<file path="config.mk">
export PLATFORM = ihp-sg13g2
export DESIGN_NAME = draw_rect_engine
export DESIGN_NICKNAME = d
export VERILOG_FILES = /design/src/rtl/draw_rect_engine_pkg.sv /design/src/rtl/rect_scan_counter.sv /design/src/rtl/draw_rect_engine.sv
export SDC_FILE = /design/constraint.sdc
export NUM_CORES = 1
export LEC_CHECK = 0
export BUFFER_PORTS_ARGS = -buffer_cell sg13g2_buf_4
export CAP_MARGIN = 20
export CORE_ASPECT_RATIO = 0.8
export CORE_MARGIN = 22
export CORE_UTILIZATION = 45
export DETAILED_ROUTE_END_ITERATION = 7
export PLACE_DENSITY = 0.73
export SLEW_MARGIN = 10
export SYNTH_ARGS = -nofsm -noshare
export SYNTH_HDL_FRONTEND = slang
export SYNTH_SLANG_ARGS = --single-unit
</file>
<file path="constraint.sdc">
create_clock -name clk -period 1.4 [get_ports clk]
set_clock_uncertainty 0.2 [all_clocks]
set_input_delay 0.35 -clock clk [delete_from_list [all_inputs] [get_ports clk]]
set_output_delay 0.35 -clock clk [all_outputs]
set_load 0.005 [all_outputs]
</file>
<file path="src/rtl/draw_rect_engine_pkg.sv">
// Shared draw package: FSM state encoding and default visible-area bounds
// used by the rectangle engine and the other graphics blocks.
// Latency: n/a (types and constants only). Backpressure: n/a.
package draw_rect_engine_pkg;

    // Engine states: waiting for a request, scanning pixels, end-of-rectangle pulse.
    typedef enum logic [1:0] {
        ST_IDLE = 2'd0,
        ST_DRAW = 2'd1,
        ST_DONE = 2'd2
    } draw_state_t;

    // Default visible area (160x120 frame buffer).
    localparam int DRAW_SCREEN_W = 160;
    localparam int DRAW_SCREEN_H = 120;

endpackage

</file>
<file path="src/rtl/rect_scan_counter.sv">
// Row-major column/row stepper for a w x h rectangle; last flags (w-1, h-1).
// Latency: counters update on the clock edge after clear/step; last is combinational.
// Backpressure: advances only when step=1, otherwise holds.
//
// Ports: clk, reset (async, active-high); clear zeroes cx/cy; step advances
// one pixel; w/h are the rectangle size; cx/cy the current offset.
module rect_scan_counter #(
    parameter int SZ_W = 5
) (
    input  logic            clk,
    input  logic            reset,
    input  logic            clear,
    input  logic            step,
    input  logic [SZ_W-1:0] w,
    input  logic [SZ_W-1:0] h,
    output logic [SZ_W-1:0] cx,
    output logic [SZ_W-1:0] cy,
    output logic            last
);

    logic col_end;
    logic row_end;

    assign col_end = (cx == w - SZ_W'(1));
    assign row_end = (cy == h - SZ_W'(1));
    assign last    = col_end & row_end;

    always_ff @(posedge clk or posedge reset) begin
        if (reset) begin
            cx <= '0;
            cy <= '0;
        end else if (clear) begin
            cx <= '0;
            cy <= '0;
        end else if (step) begin
            if (col_end) begin
                cx <= '0;
                // Wrap both counters after the last pixel so the engine rests at (0,0).
                cy <= row_end ? '0 : cy + SZ_W'(1);
            end else begin
                cx <= cx + SZ_W'(1);
            end
        end
    end

endmodule

</file>
<file path="src/rtl/draw_rect_engine.sv">
// Rectangle fill engine: scans a w x h box row-major, emitting clipped pixels.
// Latency: first pixel the cycle after start; done pulses the cycle after the last pixel.
// Backpressure: pixels advance only when pix_ready=1; outputs hold while it is low.
//
// Ports: clk, reset (async, active-high); start + x_in/y_in/w_in/h_in/colour_in
// request (latched in IDLE only); pix_ready from the frame-buffer writer;
// x_out/y_out/colour_out/plot current pixel; busy, done status.
// Optional macro DRAW_RECT_OUTLINE_EN adds input outline: when latched high,
// only border pixels are plotted (scan timing is unchanged).
module draw_rect_engine
    import draw_rect_engine_pkg::*;
#(
    parameter int X_W      = 8,
    parameter int Y_W      = 7,
    parameter int SZ_W     = 5,
    parameter int C_W      = 3,
    parameter int SCREEN_W = DRAW_SCREEN_W,
    parameter int SCREEN_H = DRAW_SCREEN_H
) (
    input  logic            clk,
    input  logic            reset,
    input  logic            start,
    input  logic [X_W-1:0]  x_in,
    input  logic [Y_W-1:0]  y_in,
    input  logic [SZ_W-1:0] w_in,
    input  logic [SZ_W-1:0] h_in,
    input  logic [C_W-1:0]  colour_in,
`ifdef DRAW_RECT_OUTLINE_EN
    input  logic            outline,
`endif
    input  logic            pix_ready,
    output logic [X_W-1:0]  x_out,
    output logic [Y_W-1:0]  y_out,
    output logic [C_W-1:0]  colour_out,
    output logic            plot,
    output logic            busy,
    output logic            done
);

    draw_state_t     state;
    logic [X_W-1:0]  x_base;
    logic [Y_W-1:0]  y_base;
    logic [SZ_W-1:0] w_lat;
    logic [SZ_W-1:0] h_lat;
    logic [C_W-1:0]  colour_lat;
    logic            busy_r;
    logic            done_r;

    logic [SZ_W-1:0] cx;
    logic [SZ_W-1:0] cy;
    logic            last;
    logic            accept;
    logic            step;
    logic            empty_rect;

    // Full-width coordinates: the extra MSB catches carry-out so a wrapped
    // coordinate is never mistaken for an on-screen one.
    logic [X_W:0]    x_sum;
    logic [Y_W:0]    y_sum;
    logic            x_vis;
    logic            y_vis;
    logic            border_ok;

    assign accept     = (state == ST_IDLE) && start;
    assign step       = (state == ST_DRAW) && pix_ready;
    assign empty_rect = (w_in == '0) || (h_in == '0);

    rect_scan_counter #(
        .SZ_W (SZ_W)
    ) u_scan (
        .clk   (clk),
        .reset (reset),
        .clear (accept),
        .step  (step),
        .w     (w_lat),
        .h     (h_lat),
        .cx    (cx),
        .cy    (cy),
        .last  (last)
    );

    assign x_sum = {1'b0, x_base} + (X_W+1)'(cx);
    assign y_sum = {1'b0, y_base} + (Y_W+1)'(cy);
    assign x_vis = (x_sum < (X_W+1)'(SCREEN_W));
    assign y_vis = (y_sum < (Y_W+1)'(SCREEN_H));

`ifdef DRAW_RECT_OUTLINE_EN
    logic outline_lat;

    always_ff @(posedge clk or posedge reset) begin
        if (reset) begin
            outline_lat <= 1'b0;
        end else if (accept) begin
            outline_lat <= outline;
        end
    end

    assign border_ok = !outline_lat
                     || (cx == '0) || (cx == w_lat - SZ_W'(1))
                     || (cy == '0) || (cy == h_lat - SZ_W'(1));
`else
    assign border_ok = 1'b1;
`endif

    always_ff @(posedge clk or posedge reset) begin
        if (reset) begin
            state      <= ST_IDLE;
            x_base     <= '0;
            y_base     <= '0;
            w_lat      <= '0;
            h_lat      <= '0;
            colour_lat <= '0;
            busy_r     <= 1'b0;
            done_r     <= 1'b0;
        end else begin
            case (state)
                ST_IDLE: begin
                    if (start) begin
                        x_base     <= x_in;
                        y_base     <= y_in;
                        w_lat      <= w_in;
                        h_lat      <= h_in;
                        colour_lat <= colour_in;
                        busy_r     <= 1'b1;
                        // A zero-sized rectangle skips straight to the done pulse.
                        done_r     <= empty_rect;
                        state      <= empty_rect ? ST_DONE : ST_DRAW;
                    end
                end
                ST_DRAW: begin
                    if (pix_ready && last) begin
                        done_r <= 1'b1;
                        state  <= ST_DONE;
                    end
                end
                ST_DONE: begin
                    busy_r <= 1'b0;
                    done_r <= 1'b0;
                    state  <= ST_IDLE;
                end
                default: begin
                    busy_r <= 1'b0;
                    done_r <= 1'b0;
                    state  <= ST_IDLE;
                end
            endcase
        end
    end

    assign x_out      = x_sum[X_W-1:0];
    assign y_out      = y_sum[Y_W-1:0];
    assign colour_out = colour_lat;
    assign plot       = (state == ST_DRAW) && x_vis && y_vis && border_ok;
    assign busy       = busy_r;
    assign done       = done_r;

endmodule

</file>
Yosys cells after proc, flatten, opt, wreduce, memory -nomap -nowiden
Index checks and enable logic that the tools add are counted.
{"block": "word_totals", "ff_bits": 42, "in_bits": 32, "out_inout_bits": 21, "elab_cells": 56}
{"block": "classes", "n_addsub": 6, "order_cmp": 2, "eq_ne": 5, "muxes": 16, "n_bitwise": 2, "n_reduce_logical": 15}
{"cell": "$mux W5", "count": 7}
{"cell": "$add A5 B1 Y5 const B", "count": 2}
{"cell": "$eq A5 B5 Y1", "count": 2}
{"cell": "$logic_not A5 Y1", "count": 2}
{"cell": "$sub A5 B1 Y5 const B", "count": 2}
{"cell": "$add A8 B5 Y9", "count": 1}
{"cell": "$lt A9 B8 Y1 const B", "count": 1}
{"cell": "$add A7 B5 Y8", "count": 1}
{"cell": "$lt A8 B7 Y1 const B", "count": 1}
{"cell": "$reduce_and A2 Y1", "count": 4}
{"cell": "$mux W2", "count": 3}
{"cell": "$logic_and A1 B1 Y1", "count": 5}
{"cell": "$pmux W1 S2", "count": 2}
{"cell": "$pmux W2 S2", "count": 1}
{"cell": "$reduce_bool A2 Y1", "count": 2}
{"cell": "$mux W1", "count": 3}
{"cell": "$eq A2 B1 Y1 const B", "count": 1}
{"cell": "$logic_not A2 Y1", "count": 1}
{"cell": "$ne A2 B1 Y1 const B", "count": 1}
{"cell": "$ne A2 B2 Y1 const B", "count": 1}
{"cell": "$and A1 B1 Y1", "count": 1}
{"cell": "$logic_or A1 B1 Y1", "count": 1}
{"cell": "$not A1 Y1", "count": 1}

Logic depth before layout (Yosys ltp)
Gate-level depths: netlist of run 1.
{"block": "logic_depth", "word_depth": 6, "ltp_mapped": 9, "depth_no_buf": 6}

By module
A second synthesis of run 1 with hierarchy kept.
{"block": "unflattened", "cells_unflattened": 271, "hier_area_um2": 4479.5}
{"mod": "draw_rect_engine", "instances": 1, "cells_each": 162, "area_per_inst_um2": 3024.5, "seq_area_each_um2": 1518.7}
{"mod": "rect_scan_counter", "instances": 1, "cells_each": 109, "area_per_inst_um2": 1455.0, "seq_area_each_um2": 489.9}

Worst setup path before layout of run 1
No wires, ideal clock.
{"block": "synth_timing", "path_type": "reg2out", "start": "register u_scan.cx[1]", "end": "output port plot", "arrival_ns": 1.025, "t_required_ns": 0.850, "setup_slack_ns": -0.175, "path_stages_with_launch": 8, "path_buffers": 1, "cell_sequence": "dfrbpq_1 -> buf_2 -> and2_1 -> a21oi_1 -> a22oi_1 -> or3_1 -> or3_1 -> a221oi_1"}
{"block": "synth_between", "elab_chain_cells": 4}
{"element": "from (decl)", "line": "rect_scan_counter.sv:16", "source": "output logic [SZ_W-1:0] cx,"}
{"element": "from (signal assigned)", "line": "rect_scan_counter.sv:41", "source": "cx <= cx + SZ_W'(1);"}
{"element": "$add A8 B5 Y9", "line": "draw_rect_engine.sv:82", "source": "assign x_sum = {1'b0, x_base} + (X_W+1)'(cx);"}
{"element": "$lt A9 B8 Y1", "line": "draw_rect_engine.sv:84", "source": "assign x_vis = (x_sum < (X_W+1)'(SCREEN_W));"}
{"element": "$logic_and A1 B1 Y1 (2 in a row)", "line": "draw_rect_engine.sv:153", "source": "assign plot = (state == ST_DRAW) && x_vis && y_vis && border_ok;"}
{"element": "to (decl)", "line": "draw_rect_engine.sv:35", "source": "output logic plot,"}
Every way passes these cells.

Final worst setup path of run 1
{"block": "layout_timing", "start": "register u_scan.cx[2]", "end": "output port plot"}
The elaborated chain is that of the path after synthesis.

==> impl_results.md, run 1 <==
- Worst slew margin: 90.70%
- CORE AREA: approximately 0.010 mm^2
- Area of placed instances: 0.006216 mm^2
- Clock latency on the worst-skew pair: between 0.2 and 0.25 ns
- Endpoints failing setup: 26
- Syn Inst Count: 297
- 1st-iter DRT viols: 135
- Net Count, Synth: 329
- Die ar.: 0.02179 mm^2
- Post-synthesis compound-gate area fraction: 11.19%
- Fmax: 0.5347 GHz
- I/O Buffers: between 50 and 60
- Slowest stage delay, CP: 0.20 ns
- Lkg Pwr: 0.2861 uW
- Simple-Gate Fraction of Synth Area: 22.01%
- Total clock sinks: 41
- Cell Chain, Critical Path: nor2_1 -> or3_1 -> a22oi_1 -> or3_1 -> or3_1 -> a221oi_1 -> buf_4
- Post-synthesis mux area share: slightly above 10%
- Max clock buf depth: 2
- CTS tree: done
- Worst Path Max Fanout: 4
- Final instance area: 0.006664 mm^2
- Vias: 2,632
- Largest family of logic cells by synthesized area: simple AND/OR/NAND/NOR gates
- WP data arrival: 1.32 ns
- Critical path's top delay family: simple AND/OR/NAND/NOR gates
- Most frequent cells in the layout: buf_1 (78), buf_4 (65), dfrbpq_1 (33), nand2_1 (31), mux2_1 (26)
- Die height: 136.5 um
- DIE WIDTH: between 150 and 200 um
- Starting density of the core: 46.06%
- Root buf cell: buf_4
- WL per Instance: 23.26 um
- Wl on Metal2: 5893 um
- Metal3 wire len: between 4000 and 5000 um
- Area Overhead vs Synth: 38.45%
- Most common cell after layout, fill and taps aside: buf_1
- Pwr Density: about 1100 mW/mm^2
- Fin crit period: 1.870 ns
- DR WL Metal4: between 300 and 400 um
- Slew Viols, Final: 0
- Max_cap viols: 0
- Ys Warns: 1
- Failing checks: setup timing
- Placed Cells: approximately 430
- Antenna Diode Count: 0
- Pre-CTS WS: -0.2030 ns
- First-pass GRT wire length: ~17,000 um
- CTS Buf Count: 9
- Antenna viol nets, final: 0
- Fillcell total: 540
- Synth Register Bits: 41
- Final Cycle Share: 133.6%
- N_taps: 0
- Crit start category: flip-flop
- Grt total ovfl: 0
- Routed vias/inst: 5.772
- RSZ-0062 raised after global routing: true
- Status: complete, but fails checks
- All-Layer GR Usage: approximately 6.7%
- R2R Setup Slk: -0.25 ns
- Worst-Margin Slew: 0.2333 ns
- Layout cell share with drive strength beyond 1: 26.75%
- WS Path Type: reg2out
- Fin. Hold Viols: 0
- PnR Total Power: 7004 uW
- FP Rows: 24
- Sequential area share after synthesis: 41.73%
- Worst Path Buf+Inv: 1
- Post-DP HPWL: 8215 um
- CTS H-tree depth: 3
- XOR/XNOR share of the synthesized area: 8.444%
- Antenna violations before repair: 0
- Worst path slowest cell: dfrbpq_2
- Most used cell along the critical path: or3_1
- Pin count of the biggest net entering global routing: 9
- Avg Cell Area, Syn: between 15 and 20 um^2
- Final GP Congestion: 0.5248
- Post-Layout Cell Count: between 400 and 500
- Final net count: 483
- Hold-fix buffers, CTS: 0
- Routed wire length: 10,610 um
- Unique masters post-synth: 33
- Worst path required time: 0.85 ns
- Vias in the first global route: between 2,000 and 3,000
- Hold WC Path Type: in2reg
- CTS clk-pin slew, worst paths: 0.04 ns
- Remaining DRCs: 0
- Pre-antenna DRT Iters: 4
- Synthesized cell area: 0.004814 mm^2
- Ports: 53
- Max-fanout violation count: 0
- CP endpoint kind: output pin
- Maximum vdd drop: 14,630 uV
- Final setup margin: -0.4702 ns
[where the power goes]
| part | switching [uW] | total [uW] | internal, uW |
|---|---|---|---|
| clock network | 290 | 541 | 251 |
| logic | 1590 | 3850 | 2250 |
| registers | 301 | 2620 | 2320 |
| total | 2180 | 7000 | 4820 |
[path summary, 6_finish.rpt]
| check | startpoint | to | cells after the start |
|---|---|---|---|
| min in group asynchronous | reset | y_base[3]$_DFFE_PP0P_ | 2 |
| max in group asynchronous | reset | y_base[2]$_DFFE_PP0P_ | 4 |
| hold reg to reg | h_lat[4]$_DFFE_PP0P_ | h_lat[4]$_DFFE_PP0P_ | 2 |
| setup reg to reg | u_scan.cx[2]$_DFFE_PP0P_ | u_scan.cy[4]$_DFFE_PP0P_ | 12 |
| hold / removal | y_in[3] | y_base[3]$_DFFE_PP0P_ | 3 |
| setup / recovery | u_scan.cx[2]$_DFFE_PP0P_ | plot | 7 |
[cell usage after synthesis]
| cell | instances | area, um^2 |
|---|---|---|
| dfrbpq_1 | 41 | 2009 |
| nand2_1 | 36 | 261.3 |
| mux2_1 | 26 | 471.7 |
| o21ai_1 | 22 | 199.6 |
| xnor2_1 | 21 | 304.8 |
| a21oi_1 | 13 | 117.9 |
| inv_1 | 12 | 65.32 |
| nand3_1 | 11 | 99.79 |
| buf_1 | 9 | 65.32 |
| nor2_1 | 9 | 65.32 |
| a22oi_1 | 8 | 86.79 |
| and2_1 | 8 | 72.58 |
| or2_1 | 8 | 72.58 |
| nand2b_1 | 7 | 63.50 |
| nand4_1 | 7 | 76.20 |
| nor4_1 | 7 | 76.20 |
| xor2_1 | 7 | 101.6 |
| a21o_1 | 6 | 76.20 |
| nor2b_1 | 6 | 54.43 |
| or3_1 | 6 | 76.20 |
| a221oi_1 | 4 | 58.06 |
| buf_4 | 4 | 58.06 |
| nor3_1 | 4 | 36.29 |
| buf_2 | 3 | 27.22 |
| buf_8 | 2 | 47.17 |
| nand2_2 | 2 | 21.77 |
| nand3b_1 | 2 | 25.40 |
| and3_1 | 1 | 12.70 |
| and4_1 | 1 | 14.52 |
| buf_16 | 1 | 45.36 |
| mux2_2 | 1 | 19.96 |
| nor3_2 | 1 | 16.33 |
| or3_2 | 1 | 14.52 |
[layout make-up]
type,instances,area (um^2),area share [%]
clock buffers,9,130.6,1.960
inverters,12,67.13,1.007
repair buffers,162,1836,27.55
flip-flops and latches,41,2023,30.36
multi-input cells,225,2569,38.55
clock inverters,7,38.10,0.5717
[per-layer routing]
| metal | GRT usage, % | part of all wire, % |
|---|---|---|
| Metal2 | 18.02 | 56 |
| Metal3 | 10.02 | 41 |
| Metal4 | 0 | 3.8 |
| Metal5 | 0 | 0 |
[what timing repair did]
| action | in CTS | in global routing |
|---|---|---|
| endpoints found under the hold margin | 0 | 0 |
| endpoints found under the setup margin | 28 | 27 |
| setup buffers | 9 | 3 |
| pin swaps | 15 | 12 |
| resized for setup | 31 | 12 |
[state kept, by name, summed over array words and instances (netlist names)]
signal,cells
h_lat,5
y_base,7
w_lat,5
u_scan.cy,5
colour_out,3
u_scan.cx,5
x_base,8
busy,1
state,2
[metrics by stage]
stage | utilization, % | setup TNS, ns | hold WS, ns
after CTS | 63.13 | -5.596 | 0.07154
after global routing | 63.77 | -9.098 | 0.06545
final | 63.77 | -6.560 | 0.08684
after floorplan | - | -0.1968 | 0.07040
after detailed placement | 59.48 | -3.117 | 0.09136
after global placement | 59.48 | -2.106 | 0.08842
[worst register-to-register path, stage delays in order, from the launching register on]
cell and delay (ns):
dfrbpq_2 0.21, buf_1 0.09, buf_8 0.08, buf_8 0.07, xnor2_1 0.12, buf_1 0.10, and3_1 0.13, a22oi_1 0.10
buf_1 0.09, a21o_2 0.16, buf_1 0.08, nand2_1 0.03, nand4_1 0.08
[cells by family (layout without fill, tap and decap cells)]
kind of cell | count (synthesis) | count (layout)
multiplexers | 27 | 27
buffers and inverters | 31 | 190
XOR/XNOR | 28 | 28
flip-flops | 41 | 41
AND/OR/NAND/NOR | 117 | 117
AO/OA/AOI/OAI | 53 | 53
(Power assumes the default switching activity.)
==> run 2, diff against run 1 <==
--- a/config.mk
+++ b/config.mk
@@ -9,10 +9,11 @@
 export CAP_MARGIN = 20
 export CORE_ASPECT_RATIO = 0.8
 export CORE_MARGIN = 22
-export CORE_UTILIZATION = 45
+export CORE_UTILIZATION = 41
 export DETAILED_ROUTE_END_ITERATION = 7
-export PLACE_DENSITY = 0.73
+export PLACE_DENSITY = 0.67
 export SLEW_MARGIN = 10
 export SYNTH_ARGS = -nofsm -noshare
 export SYNTH_HDL_FRONTEND = slang
 export SYNTH_SLANG_ARGS = --single-unit
+export TNS_END_PERCENT = 10
==> run 2 against run 1 <==
The run still ends with setup timing unresolved. Setup slack improved by 0.0091 ns. Non-clock buffer count fell by 12. Sequential power barely moved. Design area fell by 3.0%. First-iteration DRC count fell by 15%. Clock power barely moved. Fmax rose by 0.49%. Power fell by 2.9%. Count of clock-buffer cells in the layout did not move. Critical endpoint unchanged.
==> impl_results.md, run 2 (synthesis gave the netlist of run 1 again) <==
- Worst-Margin Slew: 0.2191 ns (was 0.2333 ns)
- Status: complete, but fails checks (unchanged)
- Hold WC Path Type: in2reg (unchanged)
- Fmax: 0.5373 GHz (was 0.5347 GHz)
- Max-fanout violation count: 0 (unchanged)
- WHS Path Cells: 3 (unchanged)
- WL per Instance: 22.60 um (was 23.26 um)
- Maximum vdd drop: 11,480 uV (was 14,630 uV)
- Final instance area: 0.006465 mm^2 (was 0.006664 mm^2)
- Most common cell after layout, fill and taps aside: buf_1 (unchanged)
- Clock latency on the worst-skew pair: 0.23 ns (was 0.24 ns)
- Pin count of the biggest net entering global routing: 9 (unchanged)
- DIE WIDTH: 165.1 um (was 159.6 um)
- Slew Viols, Final: 0 (unchanged)
- Die ar.: 0.02327 mm^2 (was 0.02179 mm^2)
- CTS clk-pin slew, worst paths: 0.05 ns (was 0.04 ns)
- Biggest register: x_base (unchanged)
- Routed vias/inst: 5.579 (was 5.772)
- Setup_tns: -4.315 ns (was -6.560 ns)
- CTS tree: done (unchanged)
- Layout cell share with drive strength beyond 1: 25.23% (was 26.75%)
- Antenna violations before repair: 0 (unchanged)
- 1st-iter DRT viols: 115 (was 135)
- WP data arrival: 1.31 ns (was 1.32 ns)
- RSZ-0062 raised after global routing: true (unchanged)
- Final net count: 471 (was 483)
- Worst path required time: 0.85 ns (about the same)
- Routed wire length: 10,040 um (was 10,610 um)
- Root buf cell: buf_4 (unchanged)
- CTS H-tree depth: 3 (unchanged)
- Worst slew margin: 91.26% (was 90.70%)
- Total clock sinks: 41 (unchanged)
- All-Layer GR Usage: 5.961% (was 6.715%)
- Antenna viol nets, final: 0 (unchanged)
- Failing checks: setup timing (unchanged)
- First-pass GRT wire length: 15,790 um (was 16,520 um)
- Fin. Hold Viols: 0 (unchanged)
- Reg2Reg Capture Point: u_scan.cx[2]$_DFFE_PP0P_ (was u_scan.cy[4]$_DFFE_PP0P_)
- Number of flip-flops in the largest register: 8 (unchanged)
- Final Cycle Share: 132.9% (was 133.6%)
- Area Overhead vs Synth: 34.30% (was 38.45%)
- Max clock buf depth: 2 (unchanged)
- Pre-CTS WS: -0.2317 ns (was -0.2030 ns)
- CTS Buf Count: 9 (unchanged)
- Worst r2r src: u_scan.cx[2]$_DFFE_PP0P_ (unchanged)
- Fin crit period: 1.861 ns (was 1.870 ns)
- Vias in the first global route: 2,591 (was 2,668)
- Ports: 53 (unchanged)
- Remaining DRCs: 0 (unchanged)
- N_taps: 0 (unchanged)
- Grt total ovfl: 0 (unchanged)
- Worst Path Max Fanout: 4 (unchanged)
- CORE AREA: 0.01143 mm^2 (was 0.01045 mm^2)
- Hold-fix buffers, CTS: 0 (unchanged)
- Die height: 140.9 um (was 136.5 um)
- Hold Path Sink: w_lat[3]$_DFFE_PP0P_ (was y_base[3]$_DFFE_PP0P_)
- Pre-antenna DRT Iters: 4 (unchanged)
- Biggest regs: x_base x8, y_base x7 (unchanged)
- Most frequent cells in the layout: buf_1 (73), buf_4 (65), dfrbpq_1 (34), nand2_1 (33), mux2_1 (26) (was buf_1 (78), buf_4 (65), dfrbpq_1 (33), nand2_1 (31), mux2_1 (26))
- Max_cap viols: 0 (unchanged)
- Antenna Diode Count: 0 (unchanged)
- Endpoints failing setup: 26 (unchanged)
- FP Rows: 25 (was 24)
- Final setup margin: -0.4611 ns (was -0.4702 ns)
- CP endpoint kind: output pin (unchanged)
- Crit start category: flip-flop (unchanged)
- WS Path Type: reg2out (unchanged)
- Hold path start: w_in[3] (was y_in[3])
- Vias: 2,477 (was 2,632)
- Starting density of the core: 42.11% (was 46.06%)
- R2R Setup Slk: -0.13 ns (was -0.25 ns)
- Worst Reg-to-Reg Cells: 9 (was 12)
- I/O Buffers: 52 (unchanged)
- Final GP Congestion: 0.5083 (was 0.5248)
- Pwr Density: 1052 mW/mm^2 (was 1051 mW/mm^2)
- Lkg Pwr: 0.3560 uW (was 0.2861 uW)
- Post-DP HPWL: 8038 um (was 8215 um)
- Area of placed instances: 0.006125 mm^2 (was 0.006216 mm^2)
==> run 2: per-layer routing <==
layer	vias up	share of wire (%)	wire length, um	track usage (%)
Metal4	0	2.2	218	0
Metal1	1348	-	-	-
Metal2	1081	51	5083	13.96
Metal3	48	47	4734	10.26
Metal5	-	0	0	0
==> run 2: critical path, cell delays in order (launching register included) <==
cell and delay, ns:
dfrbpq_2 0.20, or2_1 0.12, a21oi_2 0.09, a22oi_1 0.08, or3_1 0.17, or3_1 0.13
a221oi_1 0.16, buf_4 0.14
==> run 2: layout make-up <==
class                           count  area [um^2]
Timing Repair Buffer              150         1657
Sequential cell                    41         2021
Clock buffer                        9        130.6
Clock inverter                      7        38.10
Inverter                           12        67.13
Fill cell                         635         4966
Multi-Input combinational cell    225         2551
==> run 2: how the worst max path moves through the flow <==
stage / slack [ns] / end / cells past startpoint / start
2_1_floorplan: -0.11 / plot / 7 / u_scan.cx[2]$_DFFE_PP0P_
3_3_place_gp: -0.18 / plot / 7 / x_base[2]$_DFFE_PP0P_
3_5_place_dp: -0.23 / plot / 7 / u_scan.cx[2]$_DFFE_PP0P_
4_1_cts: -0.49 / plot / 7 / x_base[2]$_DFFE_PP0P_
5_1_grt: -0.56 / plot / 7 / x_base[2]$_DFFE_PP0P_
6_report: -0.46 / plot / 7 / u_scan.cx[2]$_DFFE_PP0P_
==> run 2: stage by stage <==
step | power (uW) | util, % | std cells | hold WS, ns
floorplan | 4677 | - | 297 | 0.07040
global placement | 6005 | 53.59 | 425 | 0.08399
detailed placement | 6104 | 53.59 | 425 | 0.08823
CTS | 6830 | 56.25 | 445 | 0.08167
global route | 7259 | 56.56 | 444 | 0.07918
finish | 6800 | 56.56 | 444 | 0.09438
==> run 2: where the power goes <==
part / internal [uW] / total (uW) / switching (uW)
logic: 2140 / 3650 / 1520
clock network: 251 / 541 / 290
registers: 2310 / 2610 / 291
==> run 2: repair_timing <==
| item | in CTS | in global routing |
|---|---|---|
| resized for setup | 27 | 6 |
| hold endpoints to repair | 0 | 0 |
| pin swaps | 26 | 7 |
| setup buffers | 4 | 0 |
| gates cloned | 0 | 0 |
| setup endpoints to repair | 28 | 27 |
==> run 3, diff against run 2 <==
--- a/config.mk
+++ b/config.mk
@@ -12,6 +12,7 @@
 export CORE_UTILIZATION = 41
 export DETAILED_ROUTE_END_ITERATION = 7
 export PLACE_DENSITY = 0.67
+export RECOVER_POWER = 50
 export SLEW_MARGIN = 10
 export SYNTH_ARGS = -nofsm -noshare
 export SYNTH_HDL_FRONTEND = slang
==> run 3 against run 2 <==
The run still ends with setup timing unresolved. Combinational power hardly changed. Sequential share of layout area grew 0.11 points. Die area stayed put. Critical path type unchanged.
==> impl_results.md, run 3 (synthesis gave the netlist of run 1 again) <==
- Maximum vdd drop: 11,490 uV (was 11,480 uV)
- Biggest register: x_base (unchanged)
- Worst path required time: 0.85 ns (about the same)
- CTS Buf Count: 9 (unchanged)
- Slowest stage delay, CP: 0.20 ns (about the same)
- Fin crit period: 1.866 ns (was 1.861 ns)
- CP endpoint kind: output pin (unchanged)
- CTS H-tree depth: 3 (unchanged)
- Cell Chain, Critical Path: or2_1 -> a21oi_2 -> a22oi_1 -> or3_1 -> or3_1 -> a221oi_1 -> buf_4 (unchanged)
- Vias: 2,475 (was 2,477)
- N_taps: 0 (unchanged)
- FP Rows: 25 (unchanged)
- All-Layer GR Usage: 5.961% (unchanged)
- Antenna violations before repair: 0 (unchanged)
- Worst slew margin: 90.58% (was 91.26%)
- Pre-antenna DRT Iters: 4 (unchanged)
- First-pass GRT wire length: 15,790 um (unchanged)
- DR WL Metal4: 229 um (was 218 um)
- Wl on Metal2: 5061 um (was 5083 um)
- Antenna Diode Count: 0 (unchanged)
- Metal3 wire len: 4745 um (was 4734 um)
- Worst path slowest cell: dfrbpq_2 (unchanged)
- Total clock sinks: 41 (unchanged)
- Worst-Margin Slew: 0.2361 ns (was 0.2191 ns)
- Number of flip-flops in the largest register: 8 (unchanged)
- Routed wire length: 10,040 um (unchanged)
- Worst Path Buf+Inv: 1 (unchanged)
- 1st-iter DRT viols: 104 (was 115)
- RSZ-0062 raised after global routing: true (unchanged)
- Most frequent cells in the layout: buf_1 (76), buf_4 (64), dfrbpq_1 (34), nand2_1 (33), mux2_1 (26) (was buf_1 (73), buf_4 (65), dfrbpq_1 (34), nand2_1 (33), mux2_1 (26))
- Biggest regs: x_base x8, y_base x7 (unchanged)
- WHS Path Cells: 3 (unchanged)
- CTS clk-pin slew, worst paths: 0.05 ns (about the same)
- Clock latency on the worst-skew pair: 0.23 ns (about the same)
- PnR Total Power: 6792 uW (was 6800 uW)
- Root buf cell: buf_4 (unchanged)
- Pwr Density: 1054 mW/mm^2 (was 1052 mW/mm^2)
- CTS tree: done (unchanged)
- Final Cycle Share: 133.3% (was 132.9%)
- Status: complete, but fails checks (unchanged)
- Worst Path Max Fanout: 4 (unchanged)
- Antenna viol nets, final: 0 (unchanged)
- Failing checks: setup timing (unchanged)
- Hold WC Path Type: in2reg (unchanged)
- Crit start category: flip-flop (unchanged)
- WP data arrival: 1.32 ns (was 1.31 ns)
- Die ar.: 0.02327 mm^2 (unchanged)
- Final GP Congestion: 0.5083 (unchanged)
- Routed vias/inst: 5.574 (was 5.579)
- Endpoints failing setup: 26 (unchanged)
- Most used cell along the critical path: or3_1 (unchanged)
- Die height: 140.9 um (unchanged)
- Slew Viols, Final: 0 (unchanged)
- Layout cell share with drive strength beyond 1: 24.10% (was 25.23%)
- Max_cap viols: 0 (unchanged)
- Most common cell after layout, fill and taps aside: buf_1 (unchanged)
- Fillcell total: 635 (unchanged)
- Pin count of the biggest net entering global routing: 9 (unchanged)
- Critical path depth: 7 (unchanged)
- I/O Buffers: 52 (unchanged)
- WL per Instance: 22.60 um (unchanged)
- WS Path Type: reg2out (unchanged)
- Starting density of the core: 42.11% (unchanged)
- Placed Cells: 425 (unchanged)
- Max clock buf depth: 2 (unchanged)
- Grt total ovfl: 0 (unchanged)
- Finished Core Util: 56.37% (was 56.56%)
- Remaining DRCs: 0 (unchanged)
- Critical path's top delay family: simple AND/OR/NAND/NOR gates (unchanged)
- Vias in the first global route: 2,591 (unchanged)
- Post-Layout Cell Count: 444 (unchanged)
- Fmax: 0.5358 GHz (was 0.5373 GHz)
- Max-fanout violation count: 0 (unchanged)
- DIE WIDTH: 165.1 um (unchanged)
- Area Overhead vs Synth: 33.85% (was 34.30%)
- Fin. Hold Viols: 0 (unchanged)
- Final setup margin: -0.4664 ns (was -0.4611 ns)
- Lkg Pwr: 0.3567 uW (was 0.3560 uW)
- Post-DP HPWL: 8038 um (unchanged)
- Ports: 53 (unchanged)
- Final net count: 471 (unchanged)
- Worst Reg-to-Reg Cells: 9 (unchanged)
- CORE AREA: 0.01143 mm^2 (unchanged)
==> run 3: cell types whose count changed in the layout (fill, tap and decap cells not counted), sizes merged <==
cell	delta
buf	-1
dlygate4sd2	+1
==> run 3: worst paths after layout <==
check,from,end,slack [ns]
max,u_scan.cx[2]$_DFFE_PP0P_,plot,-0.47
min reg2reg,h_lat[4]$_DFFE_PP0P_,h_lat[4]$_DFFE_PP0P_,0.10
min,w_in[3],w_lat[3]$_DFFE_PP0P_,0.09
max in group asynchronous,reset,w_lat[0]$_DFFE_PP0P_,0.18
min in group asynchronous,reset,x_base[2]$_DFFE_PP0P_,0.44
max reg2reg,u_scan.cx[2]$_DFFE_PP0P_,u_scan.cx[2]$_DFFE_PP0P_,-0.13
==> run 3: final cells by class <==
| cell class | instances | area (um^2) | area share (%) |
|---|---|---|---|
| repair buffers | 150 | 1637 | 25.40 |
| flip-flops and latches | 41 | 2021 | 31.37 |
| clock buffers | 9 | 130.6 | 2.028 |
| inverters | 12 | 65.32 | 1.014 |
| multi-input cells | 225 | 2551 | 39.59 |
| clock inverters | 7 | 38.10 | 0.5914 |
==> run 3: repair_timing <==
item                       in CTS  in global routing
setup endpoints to repair      28                 27
resized for setup              27                  6
setup buffers                   4                  0
hold buffers                    0                  0
pin swaps                      26                  7
==> run 3: tightest hold or removal path, stage by stage <==
cell and delay [ns]:
buf_4 0.06, nand2_1 0.04, o21ai_1 0.04
==> run 3: power breakdown <==
part           switching [uW]  internal (uW)
sequential                291           2310
clock                     290            251
combinational            1510           2130
==> run 3: through the flow <==
stage / setup TNS [ns] / hold slack, ns / setup WS [ns] / area (um^2)
floorplan: -0.6318 / 0.07040 / -0.1120 / 4859
global placement: -2.266 / 0.08399 / -0.1765 / 6125
detailed placement: -3.016 / 0.08823 / -0.2317 / 6125
CTS: -4.918 / 0.08167 / -0.4914 / 6430
global route: -6.687 / 0.07918 / -0.5574 / 6443
finish: -4.289 / 0.09393 / -0.4664 / 6443
==> run 3: metal layers <==
metal / up-vias / part of all wire (%) / track usage [%]
Metal4: 0 / 2.3 / 0
Metal5: - / 0 / 0
Metal1: 1347 / - / -
Metal2: 1082 / 50 / 13.96
Metal3: 46 / 47 / 10.26
